### config.mk
export PLATFORM = ihp-sg13g2
export DESIGN_NAME = bsg_dfi_fifo_responder
export DESIGN_NICKNAME = d
export VERILOG_FILES = /design/src/rtl/bsg_dfi_fifo_pkg.sv /design/src/rtl/bsg_dfi_bank_table.sv /design/src/rtl/bsg_dfi_fifo_responder.sv
export SDC_FILE = /design/constraint.sdc
export NUM_CORES = 1
export LEC_CHECK = 0
export BUFFER_PORTS_ARGS = -buffer_cell sg13g2_buf_2
export CAP_MARGIN = 20
export CORE_MARGIN = 24
export CORE_UTILIZATION = 30
export DETAILED_ROUTE_END_ITERATION = 6
export PLACE_DENSITY = 0.53
export SETUP_SLACK_MARGIN = 0.4
export SLEW_MARGIN = 10
export SYNTH_ARGS = -nofsm -noshare
export SYNTH_HDL_FRONTEND = slang
export SYNTH_SLANG_ARGS = --single-unit
### constraint.sdc
create_clock -name clk_i -period 1.3 [get_ports clk_i]
set_clock_uncertainty 0.05 [all_clocks]
set_input_delay 0.065 -clock clk_i [delete_from_list [all_inputs] [get_ports clk_i]]
set_output_delay 0.065 -clock clk_i [all_outputs]
set_load 0.005 [all_outputs]
### src/rtl/bsg_dfi_fifo_pkg.sv
// rtl/bsg_dfi_fifo_pkg.sv - shared command layout, opcodes, FSM states and constants for the DFI fifo responder
package bsg_dfi_fifo_pkg;

  localparam int burst_beats = 4;
  localparam int num_banks   = 8;
  localparam int cmd_width   = 26;

  localparam int cmd_odt_offset     = 0;
  localparam int cmd_reset_n_offset = 1;
  localparam int cmd_we_n_offset    = 2;
  localparam int cmd_cas_n_offset   = 3;
  localparam int cmd_ras_n_offset   = 4;
  localparam int cmd_cs_n_offset    = 5;
  localparam int cmd_cke_offset     = 6;
  localparam int cmd_addr_offset    = 7;
  localparam int cmd_bank_offset    = 23;

  typedef struct packed {
    logic [2:0]  bank;
    logic [15:0] addr;
    logic        cke;
    logic        cs_n;
    logic        ras_n;
    logic        cas_n;
    logic        we_n;
    logic        reset_n;
    logic        odt;
  } dfi_cmd_s;

  typedef enum logic [2:0] {NOP, ACT, RD, WR, PRE, REF, MRS} dfi_op_e;

  typedef enum logic [2:0] {IDLE, WR_BEAT, RD_REQ, RD_RESP, RD_OUT} state_e;

  function automatic dfi_op_e decode_cmd(input logic [cmd_width-1:0] w);
    dfi_op_e op;
    op = NOP;
    if (!w[cmd_cs_n_offset]) begin
      case ({w[cmd_ras_n_offset], w[cmd_cas_n_offset], w[cmd_we_n_offset]})
        3'b011:  op = ACT;
        3'b101:  op = RD;
        3'b100:  op = WR;
        3'b010:  op = PRE;
        3'b001:  op = REF;
        3'b000:  op = MRS;
        default: op = NOP;
      endcase
    end
    return op;
  endfunction

endpackage

### src/rtl/bsg_dfi_bank_table.sv
// rtl/bsg_dfi_bank_table.sv - per-bank open flag and active row with combinational lookup
module bsg_dfi_bank_table
  import bsg_dfi_fifo_pkg::*;
#(
  parameter int row_width_p = 14
) (
  input  logic                   clk,
  input  logic                   reset_n,
  input  logic [2:0]             bank,
  input  logic                   act_v,
  input  logic [row_width_p-1:0] act_row,
  input  logic                   pre_v,
  input  logic                   pre_all,
  output logic                   lookup_open,
  output logic [row_width_p-1:0] lookup_row
);

  logic [num_banks-1:0]   open_r;
  logic [row_width_p-1:0] row_r [num_banks];

  // Precharge only clears the open flag; the row is kept for unchecked builds.
  always_ff @(posedge clk) begin
    if (!reset_n) begin
      open_r <= '0;
      for (int i = 0; i < num_banks; i++) row_r[i] <= '0;
    end else if (act_v) begin
      open_r[bank] <= 1'b1;
      row_r[bank]  <= act_row;
    end else if (pre_v) begin
      if (pre_all) open_r <= '0;
      else         open_r[bank] <= 1'b0;
    end
  end

  assign lookup_open = open_r[bank];
  assign lookup_row  = row_r[bank];

endmodule

### src/rtl/bsg_dfi_fifo_responder.sv
// rtl/bsg_dfi_fifo_responder.sv - turns DFI command/write fifos into single-beat memory accesses and read beats
// Optional row checking: BSG_DFI_FIFO_RESPONDER_ROW_CHECK_EN
module bsg_dfi_fifo_responder
  import bsg_dfi_fifo_pkg::*;
#(
  parameter int dq_data_width_p = 16,
  parameter int row_width_p     = 14,
  parameter int col_width_p     = 10,
  localparam int dq_group_lp       = dq_data_width_p >> 3,
  localparam int mem_addr_width_lp = 3 + row_width_p + col_width_p - 1
) (
  input  logic                                   clk_i,
  input  logic                                   reset_n_i,
  input  logic                                   cmd_v_i,
  input  logic [cmd_width-1:0]                   cmd_data_i,
  output logic                                   cmd_yumi_o,
  input  logic                                   wr_v_i,
  input  logic [2*dq_data_width_p+2*dq_group_lp-1:0] wr_data_i,
  output logic                                   wr_yumi_o,
  output logic                                   rd_v_o,
  output logic [2*dq_data_width_p-1:0]           rd_data_o,
  input  logic                                   rd_ready_i,
  output logic                                   mem_v_o,
  output logic                                   mem_w_o,
  output logic [mem_addr_width_lp-1:0]           mem_addr_o,
  output logic [2*dq_data_width_p-1:0]           mem_wdata_o,
  output logic [2*dq_group_lp-1:0]               mem_wmask_o,
  input  logic                                   mem_ready_i,
  input  logic                                   mem_rdata_v_i,
  input  logic [2*dq_data_width_p-1:0]           mem_rdata_i,
  output logic                                   error_o
);

`ifdef BSG_DFI_FIFO_RESPONDER_ROW_CHECK_EN
  localparam bit row_check_lp = 1'b1;
`else
  localparam bit row_check_lp = 1'b0;
`endif

  localparam int         data_width_lp = 2 * dq_data_width_p;
  localparam int         mask_width_lp = 2 * dq_group_lp;
  localparam logic [1:0] last_beat_lp  = 2'(burst_beats - 1);

  logic [2:0]               cmd_bank;
  logic [15:0]              cmd_addr;
  dfi_op_e                  cmd_op;
  state_e                   state_r, state_n;
  logic [1:0]               beat_r;
  logic [2:0]               burst_bank_r;
  logic [row_width_p-1:0]   burst_row_r;
  logic [col_width_p-4:0]   burst_col_r;
  logic                     burst_err_r;
  logic                     error_r;
  logic [data_width_lp-1:0] rd_data_r;
  logic                     bank_open;
  logic [row_width_p-1:0]   bank_row;
  logic                     act_v, pre_v, start_burst, bad_bank, beat_adv;
  logic                     unused_bits;

  assign cmd_bank    = cmd_data_i[cmd_bank_offset +: 3];
  assign cmd_addr    = cmd_data_i[cmd_addr_offset +: 16];
  assign cmd_op      = decode_cmd(cmd_data_i);
  assign unused_bits = ^{cmd_data_i[cmd_cke_offset], cmd_data_i[cmd_reset_n_offset],
                         cmd_data_i[cmd_odt_offset], cmd_addr};

  assign act_v       = cmd_yumi_o & (cmd_op == ACT);
  assign pre_v       = cmd_yumi_o & (cmd_op == PRE);
  assign start_burst = cmd_yumi_o & ((cmd_op == RD) | (cmd_op == WR));
  assign bad_bank    = row_check_lp & ~bank_open;

  bsg_dfi_bank_table #(.row_width_p(row_width_p)) bank_table (
    .clk        (clk_i),
    .reset_n    (reset_n_i),
    .bank       (cmd_bank),
    .act_v      (act_v),
    .act_row    (cmd_addr[row_width_p-1:0]),
    .pre_v      (pre_v),
    .pre_all    (cmd_addr[10]),
    .lookup_open(bank_open),
    .lookup_row (bank_row)
  );

  // All handshakes are gated by reset so nothing is consumed in the reset cycle.
  always_comb begin
    state_n    = state_r;
    cmd_yumi_o = 1'b0;
    wr_yumi_o  = 1'b0;
    mem_v_o    = 1'b0;
    mem_w_o    = 1'b0;
    rd_v_o     = 1'b0;
    beat_adv   = 1'b0;
    if (reset_n_i) begin
      unique case (state_r)
        IDLE: begin
          cmd_yumi_o = cmd_v_i;
          if (cmd_v_i && cmd_op == RD)      state_n = bad_bank ? RD_OUT : RD_REQ;
          else if (cmd_v_i && cmd_op == WR) state_n = WR_BEAT;
        end
        WR_BEAT: begin
          mem_v_o   = wr_v_i & ~burst_err_r;
          mem_w_o   = 1'b1;
          wr_yumi_o = wr_v_i & (mem_ready_i | burst_err_r);
          beat_adv  = wr_yumi_o;
          if (wr_yumi_o && beat_r == last_beat_lp) state_n = IDLE;
        end
        RD_REQ: begin
          mem_v_o = 1'b1;
          if (mem_ready_i) state_n = RD_RESP;
        end
        RD_RESP: begin
          if (mem_rdata_v_i) state_n = RD_OUT;
        end
        RD_OUT: begin
          rd_v_o   = 1'b1;
          beat_adv = rd_ready_i;
          if (rd_ready_i) begin
            if (beat_r == last_beat_lp) state_n = IDLE;
            else                        state_n = burst_err_r ? RD_OUT : RD_REQ;
          end
        end
        default: state_n = IDLE;
      endcase
    end
  end

  always_ff @(posedge clk_i) begin
    if (!reset_n_i) begin
      state_r      <= IDLE;
      beat_r       <= '0;
      burst_bank_r <= '0;
      burst_row_r  <= '0;
      burst_col_r  <= '0;
      burst_err_r  <= 1'b0;
      rd_data_r    <= '0;
      error_r      <= 1'b0;
    end else begin
      state_r <= state_n;
      if (start_burst) begin
        burst_bank_r <= cmd_bank;
        burst_row_r  <= bank_row;
        burst_col_r  <= cmd_addr[col_width_p-1:3];
        beat_r       <= '0;
        burst_err_r  <= bad_bank;
        if (cmd_op == RD && bad_bank) rd_data_r <= '0;
      end else if (beat_adv) begin
        beat_r <= beat_r + 2'd1;
      end
      if (state_r == RD_RESP && mem_rdata_v_i) rd_data_r <= mem_rdata_i;
      if (row_check_lp && ((start_burst && bad_bank) || (act_v && bank_open))) error_r <= 1'b1;
    end
  end

  assign mem_addr_o  = {burst_bank_r, burst_row_r, burst_col_r, beat_r};
  assign mem_wdata_o = wr_data_i[mask_width_lp +: data_width_lp];
  assign mem_wmask_o = ~wr_data_i[mask_width_lp-1:0];
  assign rd_data_o   = rd_data_r;
  assign error_o     = error_r;

endmodule

### ihp-sg13g2_excerpts/config.mk
# Some lines of ihp-sg13g2/config.mk
# A value set with ?= is a default, which the design's own settings replace.
export DONT_USE_CELLS += \
sg13g2_lgcp_1 \
sg13g2_sighold \
sg13g2_slgcp_1 \
sg13g2_dfrbp_2
export IO_PLACER_V ?= Metal2
export IO_PLACER_H ?= Metal3
export CORE_MARGIN ?= 17.5
export PLACE_DENSITY ?= 0.65
export MIN_ROUTING_LAYER    ?= Metal2
export MAX_ROUTING_LAYER    ?= Metal5
### ihp-sg13g2_excerpts/tech.lef
# Some lines of ihp-sg13g2/lef/sg13g2_tech.lef
LAYER Metal2
  TYPE ROUTING ;
  DIRECTION VERTICAL ;
  PITCH 0.48 ;
  WIDTH 0.20 ;
END Metal2
LAYER Metal3
  TYPE ROUTING ;
  DIRECTION HORIZONTAL ;
  PITCH 0.42 ;
  WIDTH 0.20 ;
END Metal3
LAYER Metal4
  TYPE ROUTING ;
  DIRECTION VERTICAL ;
  PITCH 0.48 ;
  WIDTH 0.20 ;
END Metal4
LAYER Metal5
  TYPE ROUTING ;
  DIRECTION HORIZONTAL ;
  PITCH 0.42 ;
  WIDTH 0.20 ;
END Metal5
# Some lines of ihp-sg13g2/lef/sg13g2_stdcell.lef
SITE CoreSite
  CLASS CORE ;
  SIZE 0.48 BY 3.78 ;
END CoreSite
### ihp-sg13g2_excerpts/setRC.tcl
# Some lines of ihp-sg13g2/setRC.tcl
# Resistance in kohm and capacitance in pF, per um of wire. Final timing uses extracted values instead.
set_layer_rc -layer Metal2 -resistance 2.53519E-03 -capacitance 1.69121E-04
set_layer_rc -layer Metal3 -resistance 1.54329E-03 -capacitance 1.82832E-04
set_layer_rc -layer Metal4 -resistance 6.31424E-04 -capacitance 1.66454E-04
set_layer_rc -layer Metal5 -resistance 6.84051E-04 -capacitance 8.57431E-05
set_wire_rc -signal -resistance 2.07259E-03 -capacitance 1.73072E-04
set_wire_rc -clock -resistance 2.48603E-03 -capacitance 1.44812E-04
### ihp-sg13g2_excerpts/cells.lib
/* Parts of the Liberty data used for synthesis and timing (excerpt, values as in the source).
   Cells: for some kinds of gate, the type with the most instances after synthesis (run 1). It also
   covers part of the worst setup path after synthesis (run 1). Delay tables are given for some arcs
   of that path, cut to the rows and columns near its slews and loads. Of an arc's conditions, only
   those that set its delay on the path are kept. Everything else is left out. */
/* ihp-sg13g2/lib/sg13g2_stdcell_typ_1p20V_25C.lib */
library (sg13g2_stdcell_typ_1p20V_25C) {
  delay_model : table_lookup;
  capacitive_load_unit (1,pf);
  leakage_power_unit : "1pW";
  time_unit : "1ns";
  voltage_unit : "1V";
  nom_temperature : 25;
  nom_voltage : 1.2;
  operating_conditions (sg13g2_stdcell_typ_1p20V_25C) {
    process : 1;
    temperature : 25;
    voltage : 1.2;
  }
  lu_table_template (TIMING_DELAY_7x7ds1) {
    variable_1 : input_net_transition;
    variable_2 : total_output_net_capacitance;
  }
  cell (sg13g2_and2_1) {
    area : 9.072;
    cell_leakage_power : 137.61;
    pin (X) {
      direction : "output";
      function : "(A*B)";
      timing () {
        related_pin : "A";
        timing_sense : positive_unate;
        timing_type : combinational;
        cell_rise (TIMING_DELAY_7x7ds1) {
          index_1 ("0.0186, 0.0966, 0.174");
          index_2 ("0.001, 0.0234");
          values ( \
            "0.0662975, 0.135082", \
            "0.0984872, 0.168245", \
            "0.119611, 0.190195" \
          );
        }
      }
    }
    pin (A) {
      direction : "input";
      capacitance : 0.00254256;
    }
    pin (B) {
      direction : "input";
      capacitance : 0.00253612;
    }
  }
  cell (sg13g2_buf_1) {
    area : 7.2576;
    cell_leakage_power : 110.317;
    pin (X) {
      direction : "output";
      function : "A";
    }
    pin (A) {
      direction : "input";
      capacitance : 0.00226339;
    }
  }
  cell (sg13g2_buf_8) {
    area : 23.5872;
    pin (X) {
      direction : "output";
      function : "A";
      timing () {
        related_pin : "A";
        timing_sense : positive_unate;
        timing_type : combinational;
        cell_rise (TIMING_DELAY_7x7ds1) {
          index_1 ("0.0186, 0.0966, 0.174, 0.3294");
          index_2 ("0.001, 0.1872");
          values ( \
            "0.0558704, 0.128711", \
            "0.0936785, 0.167695", \
            "0.118276, 0.194256", \
            "0.153844, 0.234287" \
          );
        }
      }
    }
    pin (A) {
      direction : "input";
      capacitance : 0.00856578;
    }
  }
  cell (sg13g2_dfrbpq_1) {
    area : 48.9888;
    cell_leakage_power : 510.516;
    pin (Q) {
      direction : "output";
      function : "IQ";
    }
    pin (CLK) {
      direction : "input";
      capacitance : 0.00276968;
    }
    pin (D) {
      direction : "input";
      capacitance : 0.00141962;
    }
    pin (RESET_B) {
      direction : "input";
      capacitance : 0.00508666;
    }
    ff (IQ,IQN) {
      clear : "RESET_B'";
      clocked_on : "CLK";
      next_state : "D";
    }
  }
  cell (sg13g2_mux2_1) {
    area : 18.144;
    cell_leakage_power : 246.339;
    pin (X) {
      direction : "output";
      function : "(!S*A0)+(S*A1)";
      timing () {
        related_pin : "S";
        timing_sense : negative_unate;
        timing_type : combinational;
        when : "(A0 * !A1)";
        cell_fall (TIMING_DELAY_7x7ds1) {
          index_1 ("0.0186, 0.0966");
          index_2 ("0.001, 0.0234");
          values ( \
            "0.138607, 0.204684", \
            "0.171992, 0.237997" \
          );
        }
      }
    }
    pin (A0) {
      direction : "input";
      capacitance : 0.00278055;
    }
    pin (A1) {
      direction : "input";
      capacitance : 0.00288461;
    }
    pin (S) {
      direction : "input";
      capacitance : 0.00505031;
    }
  }
  cell (sg13g2_nand2_1) {
    area : 7.2576;
    cell_leakage_power : 81.2456;
    pin (Y) {
      direction : "output";
      function : "!(A*B)";
    }
    pin (A) {
      direction : "input";
      capacitance : 0.00288593;
    }
    pin (B) {
      direction : "input";
      capacitance : 0.00297812;
    }
  }
  cell (sg13g2_nor4_2) {
    area : 21.7728;
    pin (Y) {
      direction : "output";
      function : "!(A+B+C+D)";
      timing () {
        related_pin : "A";
        timing_sense : negative_unate;
        timing_type : combinational;
        cell_rise (TIMING_DELAY_7x7ds1) {
          index_1 ("0.0186, 0.0966");
          index_2 ("0.001, 0.0468, 0.078");
          values ( \
            "0.111204, 0.386114, 0.570494", \
            "0.13666, 0.41212, 0.597162" \
          );
        }
      }
    }
    pin (A) {
      direction : "input";
      capacitance : 0.00575888;
    }
    pin (B) {
      direction : "input";
      capacitance : 0.00571716;
    }
    pin (C) {
      direction : "input";
      capacitance : 0.00567206;
    }
    pin (D) {
      direction : "input";
      capacitance : 0.00553397;
    }
  }
  cell (sg13g2_or2_1) {
    area : 9.072;
    pin (X) {
      direction : "output";
      function : "(A+B)";
      timing () {
        related_pin : "A";
        timing_sense : positive_unate;
        timing_type : combinational;
        cell_fall (TIMING_DELAY_7x7ds1) {
          index_1 ("0.0186, 0.0966, 0.174");
          index_2 ("0.001, 0.0234, 0.039");
          values ( \
            "0.0927283, 0.157376, 0.193404", \
            "0.122088, 0.187558, 0.223618", \
            "0.142595, 0.209748, 0.246085" \
          );
        }
      }
    }
    pin (A) {
      direction : "input";
      capacitance : 0.00246875;
    }
    pin (B) {
      direction : "input";
      capacitance : 0.00229712;
    }
  }
}
# Word-level counts from Yosys, hierarchy flattened
# Memory sizes are Yosys's and may differ from the RTL's. A register that Yosys moved wholly into a read port is not among the register bits.
# Cells that the tools add are included.
[totals]
register_bits = 47
mem_bits_rw = 112
out_inout_bits = 100
elab_cells = 71
mem_count = 1
[mem_list]
columns = ["memory", "words", "word_bits", "read_ports", "rd_ports_with_merged_regs", "wr", "line", "source"]
rows = [
  ["bank_table.row_r", 8, 14, 1, 1, 8, "bsg_dfi_bank_table.sv:19", "logic [row_width_p-1:0] row_r [num_banks];"],
]
[classes]
addsub = 1
n_eq_ne = 18
n_mux = 30
n_bitwise = 6
n_reduce_logical = 10
[op_table]
columns = ["op", "n"]
rows = [
  ["2-to-1 mux 32 bit", 1],
  ["2-to-1 mux 3 bit", 8],
  ["equality test 3 x 2 -> 1 bit, second input constant", 6],
  ["case mux 3 bit (6 select lines)", 1],
  ["2-to-1 mux 1 bit", 15],
  ["case mux 3 bit (5 select lines)", 1],
  ["2-to-1 mux 14 bit", 1],
  ["OR reduction 14 bit", 1],
  ["equality test 3 x 1 -> 1 bit, second input constant", 3],
  ["equality test 3 bit, second input constant", 3],
  ["inequality test 2 bit, second input constant", 4],
  ["zero test 3 bit", 2],
  ["AND reduction 5 bit", 1],
  ["logical AND 1 bit", 4],
  ["NOT 4 bit", 1],
  ["case mux 1 bit (2 select lines)", 2],
  ["AND 1 bit", 3],
  ["inequality test 3 bit, second input constant", 1],
  ["adder 2 x 1 -> 2 bit, second input constant", 1],
  ["equality test 2 bit, second input constant", 1],
  ["2-to-1 mux 2 bit", 1],
  ["OR reduction 2 bit", 1],
  ["zero test 1 bit", 1],
  ["NOT 1 bit", 1],
  ["bitwise OR 1 bit", 1],
]

# Logic depth before layout (Yosys ltp)
# Gate-level depths: netlist (run 1).
[logic_depth]
depth_word = 10
depth_mapped = 8
depth_no_buf = 4

# Cells and area by module
# A second synthesis (run 1) with hierarchy kept.
[hier_totals]
hier_cells = 1002
area_unflattened_um2 = 17272.3
[by_module_without_submodules]
columns = ["mod", "instances", "cells_each", "area_per_inst_um2", "seq_area_each_um2"]
rows = [
  ["bsg_dfi_bank_table", 1, 690, 11620.6, 5878.7],
  ["bsg_dfi_fifo_responder", 1, 312, 5651.8, 2988.3],
]

# Least setup slack after synthesis (run 1)
# Ideal clock, no wire load.
[synth_path]
path_kind = "reg2reg"
startpoint = "reg state_r[0]"
endpoint = "mem bank_table.row_r[3][10]"
setup_time_ns = 0.122
t_arrival_ns = 1.144
t_required_ns = 1.128
slack_ns = -0.016
path_stages_with_launch = 9
path_buffers = 4
synth_period_minus_slack_ns = 1.316
cell_sequence = "dfrbpq_1 -> buf_8 -> or2_1 -> nor4_2 -> buf_8 -> and2_1 -> buf_4 -> buf_8 -> mux2_1"
[synth_lines]
columns = ["element", "line", "source"]
rows = [
  ["start: declaration", "bsg_dfi_fifo_responder.sv:47", "state_e state_r, state_n;"],
  ["start signal: assignment", "bsg_dfi_fifo_responder.sv:137", "state_r <= state_n;"],
  ["end: declaration", "bsg_dfi_bank_table.sv:19", ""],
]

# Cells and area after synthesis (run 1), for the excerpt's cell types
[synth_cell_usage]
columns = ["cell_type", "n", "total_area_um2"]
rows = [
  ["dfrbpq_1", 173, 8475.1],
  ["mux2_1", 120, 2177.3],
  ["and2_1", 120, 1088.6],
  ["buf_1", 88, 638.7],
  ["nand2_1", 52, 377.4],
  ["buf_8", 6, 141.5],
  ["nor4_2", 2, 43.5],
  ["or2_1", 2, 18.1],
  ["other types (28)", 278, 3116.6],
  ["total", 841, 16076.9],
]

# Cell delays on the worst setup path before layout (run 1)
# Ideal clock, no wire load.
[synth_launch]
path_kind = "reg2reg"
launch_clk_at_ns = 0.0000
[synth_path_arcs]
columns = ["cell_type", "pins", "edge_in_out", "input_slew_ns", "output_load_pF", "arc_delay_ns"]
rows = [
  ["dfrbpq_1", "CLK to Q", "rise to fall", 0.0000, 0.0084, 0.1635],
  ["buf_8", "A to X", "fall to fall", 0.0358, 0.0192, 0.0777],
  ["or2_1", "A to X", "fall to fall", 0.0234, 0.0114, 0.1246],
  ["nor4_2", "A to Y", "fall to rise", 0.0523, 0.0180, 0.2246],
  ["buf_8", "A to X", "rise to rise", 0.2144, 0.0306, 0.1398],
  ["and2_1", "A to X", "rise to rise", 0.0375, 0.0039, 0.0829],
  ["buf_4", "A to X", "rise to rise", 0.0304, 0.0291, 0.1002],
  ["buf_8", "A to X", "rise to rise", 0.0462, 0.0395, 0.0844],
  ["mux2_1", "S to X", "rise to fall", 0.0341, 0.0014, 0.1465],
]
[synth_capture]
t_arrival_ns = 1.1441
t_required_ns = 1.1279
slack_ns = -0.0162

==> results of run 1 <==
-- power groups by stage --
stage	clock [mW]	sequential, mW	combinational, mW
floorplan	0	7.31	0.319
global placement	0	7.31	0.484
detailed placement	0	7.31	0.483
CTS	5.56	7.25	0.608
global route	5.81	7.25	0.687
finish	5.48	7.25	0.628
-- synthesized netlist by cell type (10+ instances only) --
master / n
inv_1: 22
dfrbpq_1: 173
a221oi_1: 12
nand2_1: 52
mux2_1: 120
o21ai_1: 27
buf_2: 11
and2_1: 120
nand2b_1: 40
buf_1: 88
a21oi_1: 48
nor2b_1: 10
mux4_1: 13
a22oi_1: 14
nand3_1: 31
-- logic make-up (layout without fill, tap and decap cells) --
kind of cell / Yosys count / count (layout) / share of synthesized area
buf+inv: 136 / 435 / 0.0741
flops: 173 / 173 / 0.527
mux: 133 / 133 / 0.166
compound gates: 109 / 109 / 0.0689
other cells: 2 / 174 / 0.000903
simple gates: 288 / 288 / 0.163
-- timing repair --
action / in CTS / in global routing
hold buffers: 51 / 1
endpoints found under the setup margin: 176 / 179
setup buffers: 20 / 22
pin swaps: 21 / 14
gates resized for setup: 83 / 60
endpoints found under the hold margin: 114 / 3
-- metal layers --
layer,up-vias,global-route usage,share of wire
Metal2,3252,0.138,0.50
Metal3,52,0.109,0.49
Metal4,0,0.000110,0.0078
Metal1,3728,-,-
Metal5,-,0,0
-- path summary, 6_finish.rpt --
kind                              to  slack (ns)  cells after the start
max reg2reg  bank_table.row_r[6][13]       -0.04                      8
min                       state_r[0]       0.004                      4
max          bank_table.row_r[6][13]       -0.04                      8
min reg2reg          burst_row_r[12]        0.24                      2
-- registers in the layout, summed over array words and instances (netlist names) --
name and flops:
rd_data_o 32, bank_table.row_r 112, burst_row_r 14, beat_r 2, burst_col_r 7, state_r 3, burst_bank_r 3
-- cell type report --
type / instances / area share
tie: 174 / 0.0559
multi-input combinational: 530 / 0.290
clock inverter: 13 / 0.00313
inverter: 22 / 0.00546
clock buffer: 49 / 0.0666
sequential: 173 / 0.376
timing repair buffer: 351 / 0.203
-- per-stage QoR --
stage | setup WS, ns | cell area, sq um | util | std cells
3_5_place_dp | -0.0185 | 18700 | 0.356 | 1156
6_report | -0.0428 | 22600 | 0.430 | 1312
4_1_cts | 0.0785 | 22000 | 0.418 | 1289
2_1_floorplan | 0.0132 | 17700 | - | 1013
5_1_grt | -0.0920 | 22600 | 0.430 | 1312
3_3_place_gp | -0.0236 | 18700 | 0.356 | 1156
-- worst min-delay path, stage by stage --
cell and delay (ns):
buf_2 0.08, nor2b_2 0.10, buf_2 0.09, and2_1 0.08
==> metrics, run 1 <==
status finished, violations left; failing checks max-fanout violations, negative setup slack; Slew Viols, Final 0; n_diodes 0; Clk pwr share 0.410; maximum clock rate 745 MHz; tap cells 0; WP data required 1.52 ns; drt initial violations 230; hold slack final 0.00352 ns; CP arrival 1.56 ns; main flop type after synthesis dfrbpq_1; hold path start reset_n_i; Logic pwr share 0.047; number of global-route vias before repair 7550; area occupied by registers 8490 sq um; Worst Setup SP state_r[2]; most common cell after layout, fill and taps aside tiehi; initial antenna violation count 0; layout cell share with drive strength beyond 1 0.245; #FFs+latches synth 173; CP Max Fanout 8; Critical R2R Launch state_r[2]; Final Hold Viols 0; CTS Root Cell buf_8; worst path cell trace nand2b_2 > nor4_2 > buf_8 > nand3_1 > buf_2 > buf_16 > buf_1 > mux2_1; Buffers & Inverters on Critical Path 4; critical path class register to register; Skew-Pair Late Insertion Delay 0.39 ns; CP Capture Type register; setup_tns -0.119 ns; Die ar. 78100 sq um; CTS tree built; startpoint types register; Max IR drop VDD 9.12 mV; final setup margin -0.0428 ns; area leader, netlist dfrbpq_1; global-route wire length before repair 54.0 mm; unrepaired setup endpoints after global routing yes; Switch Pwr 2.12 mW; Die X 280 um; maxcap violations 0; CP max stage delay 0.18 ns; power density cells 592 nW/um^2; total power 13.4 mW; slowest CP cell dfrbpq_2; Post-route DRC 0; Area contributors post-synth dfrbpq_1 (53%), mux2_1 (14%), and2_1 (6.8%); share of power burned in registers 0.543; via count 7032; largest net degree at the start of global routing 17; Area Overhead vs Synth 40.4%; Seq/Total Area, Yosys 0.527; worst slew pin tran 0.232 ns; routed vias/inst 5.36; post-synth top area share 0.527; DR WL/cell 28.0 um; Final GP Congestion 0.547; Tcrit/Tclk final 1.03; Final Critical Period 1.34 ns; Filler cells 3141; detailed-router iteration count before antenna repair 4; clock-pin slew on the worst setup and hold paths 0.03 ns; DRT Wirelength 36.7 mm; Starting Density 0.306; Post-DRT Antenna Nets 0; Metal2 WL 18.4 mm; Net Sw Frac 0.159; max-fanout violation count 1; final-stage net count 1402; core area 52500 sq um; CTS H-tree depth 5; Synth warnings 1; Crit path max-delay family buffers and inverters; CTS Sinks 173; GRT Resource Usage Total 0.0610; most frequent cells in the layout tiehi (173), dfrbpq_1 (167), buf_2 (160), mux2_1 (120), and2_1 (119); Die H 280 um; routed length on Metal3 18.0 mm; min-delay worst type input port to register; number of port buffers 130; DPL Wire Length 26.9 mm; Post-Syn Area 16100 sq um; Cell Int Power 11.2 mW; CTS buffer count 49; row cnt 60; Synth Area per Inst 19.1 sq um; Metal4 routed WL 287 um; Distinct cells, synth 36; Post-Syn Instances 841; Pleak 2040 nW; Clock Path Buffers 3; Ports 201; GRT overflow 0; multi-input combinational cell area 6550 sq um; worst slew margin relative to its limit 0.908; final setup fails 5
Power figures use the tool's default switching activity.
==> run 2: changes to the inputs <==
- ABC_AREA: not set -> 1
- CORE_MARGIN: 24 -> not set
- SLEW_MARGIN: 10 -> 20
==> run 2 against run 1 <==
  * Fmax up 6.8%
  * Hold slack better by 0.055 ns
  * Clock-buffer cell count is the same
  * Cell count is 17% higher
  * Clock power is essentially flat
  * Via count up 18%
  * Synthesized cell count grew 25%
  * Critical path type unchanged
  * First-iteration DRC count grew 62%
  * The run ends with max-fanout violations unresolved
  * Register-to-register slack improved by 0.09 ns
  * Synthesized area increased by 0.25%
==> metrics, run 2 <==
CP Capture Type register; routed vias/inst 5.40; Final Hold Viols 0; GRT overflow 0; Post-DRT Antenna Nets 0; Tcrit/Tclk final 0.967; Post-Syn Instances 1051; layout cell share with drive strength beyond 1 0.223; Ports 201; maximum clock rate 795 MHz; GRT Resource Usage Total 0.0753; CTS Sinks 173; Filler cells 3173; min-delay worst type input port to register; via count 8288; CTS H-tree depth 5; worst path cell trace nor3_2 > nand2_2 > nor2b_2 > and2_2 > buf_8 > buf_16 > buf_16 > buf_16 > nand3_1 > nand2_1; Die H 267 um; Net Sw Frac 0.175; most common cell in the synthesized netlist nand3_1; final-stage net count 1625; placed inst area 18500 sq um; Distinct cells, synth 25; CTS Root Cell buf_8; Post-Syn Area 16100 sq um; Synth warnings 1; final setup fails 0; WP data required 1.51 ns; most frequent cells in the layout nand3_1 (252), tiehi (173), dfrbpq_1 (170), nand2_1 (168), buf_2 (161); Die X 267 um; max-fanout violation count 1; Finished Layout Cells 1535; power density cells 611 nW/um^2; Cell Int Power 11.7 mW; initial antenna violation count 0; DRT Wirelength 41.1 mm; Clk pwr share 0.389; crit-path most repeated cell buf_16; Final Critical Period 1.26 ns; Final GP Congestion 0.560; commonest cells in the netlist nand3_1 (252), dfrbpq_1 (173), nand2_1 (173); slowest CP cell dfrbpq_2; CTS tree built; largest net degree at the start of global routing 17; DR WL/cell 26.8 um; Logic pwr share 0.084; Max IR drop VDD 11.2 mV; failing checks max-fanout violations; Clock Path Buffers 3; detailed-router iteration count before antenna repair 4; DPL Wire Length 30.0 mm; area occupied by registers 8480 sq um; area leader, netlist dfrbpq_1; setup_tns 0 ns; #FFs+latches synth 173; Inst Count DP 1382; Die ar. 71200 sq um; max FFs per register 112; multi-input combinational cell area 5750 sq um; Area Overhead vs Synth 43.7%; final setup margin 0.0426 ns; CP arrival 1.46 ns; drt initial violations 373; Pleak 2010 nW; post-synth top area share 0.526; Skew-Pair Late Insertion Delay 0.38 ns; startpoint types register; unrepaired setup endpoints after global routing yes; Biggest register bank_table.row_r; global-route wire length before repair 61.6 mm; tap cells 0; Synth Area per Inst 15.3 sq um; n_diodes 0; pre-CTS WS 0.00293 ns; number of port buffers 130; critical path class register to register; Area contributors post-synth dfrbpq_1 (53%), nand3_1 (14%), nand2_1 (7.8%); CTS buffer count 49; Post-route DRC 0; worst slew pin tran 0.310 ns; clock-pin slew on the worst setup and hold paths 0.03 ns; main flop type after synthesis dfrbpq_1; core area 52500 sq um; Starting Density 0.307; CP max stage delay 0.20 ns; Slew Viols, Final 0; maxcap violations 0; design area 23200 sq um; status finished, violations left; most common cell after layout, fill and taps aside nand3_1; worst slew margin relative to its limit 0.876; CP Max Fanout 8; Final Util 0.441; row cnt 60; number of global-route vias before repair 8624; Seq/Total Area, Yosys 0.526; Switch Pwr 2.48 mW; share of power burned in registers 0.527
[run 2: changes by cell type in the layout (fill, tap and decap cells not counted), sizes merged, moves of 9 or more]
cell and change:
mux4 -13, nor2 +32, buf +32, nand3 +221
nor2b +9, and2 -118, a221oi -12, mux2 -120
inv +69, a22oi +12, nand2 +122, o21ai +46
nand2b -39
[run 2: what timing repair did]
item	in CTS	in global routing
endpoints found under the setup margin	178	178
hold buffers	53	0
gates cloned	0	0
endpoints found under the hold margin	123	0
gates resized for setup	172	45
pin swaps	53	33
setup buffers	29	9
[run 2: final timing paths]
kind                            slack, ns                     end  cells past startpoint           from
worst max-delay path                 0.04  bank_table.row_r[3][1]                     10     state_r[1]
worst min-delay path                 0.06              state_r[0]                      6  cmd_data_i[2]
worst min register to register       0.23           rd_data_o[12]                      2  rd_data_o[12]
worst max register to register       0.04  bank_table.row_r[3][1]                     10     state_r[1]
[run 2: stage by stage]
step	hold WS (ns)	power, mW
after floorplan	0.103	8.04
after global placement	0.0800	8.35
after detailed placement	0.0800	8.36
after CTS	0.0331	14.2
after global routing	0.0471	14.6
final	0.0582	14.2
[run 2: final cells by class]
cell class / count / share of cell area
clock buffer: 49 / 0.0650
clock inverter: 13 / 0.00306
inverter: 91 / 0.0221
multi-input combinational: 651 / 0.248
sequential: 173 / 0.366
tie: 174 / 0.0545
timing repair buffer: 384 / 0.241
[run 2: kinds of logic after synthesis]
logic type,after synthesis,share of synthesized area
XOR/XNOR,2,0.00180
flip-flops,173,0.526
AO/OA/AOI/OAI,151,0.0879
other,2,0.000901
AND/OR/NAND/NOR,498,0.258
buffers and inverters,225,0.126
[run 2: routing by layer]
metal | vias up | share of wire | wire length (um) | GRT usage
Metal1 | 4357 | - | - | -
Metal2 | 3783 | 0.48 | 19900 | 0.168
Metal3 | 146 | 0.49 | 20300 | 0.134
Metal4 | 2 | 0.022 | 918 | 0.00144
Metal5 | - | 0.000024 | 1 | 0
[run 2: power by group through the flow]
stage               sequential [mW]  combinational, mW  clock (mW)
floorplan                      7.52              0.524           0
global placement               7.52              0.831           0
detailed placement             7.52              0.835           0
CTS                            7.46               1.12        5.58
global route                   7.47               1.29        5.82
finish                         7.46               1.19        5.51
[run 2: worst max-delay path, delay by kind of cell (launching register included)]
family | cells | cell delay [ns]
buf+inv | 4 | 0.30
flops | 1 | 0.20
simple gates | 6 | 0.58
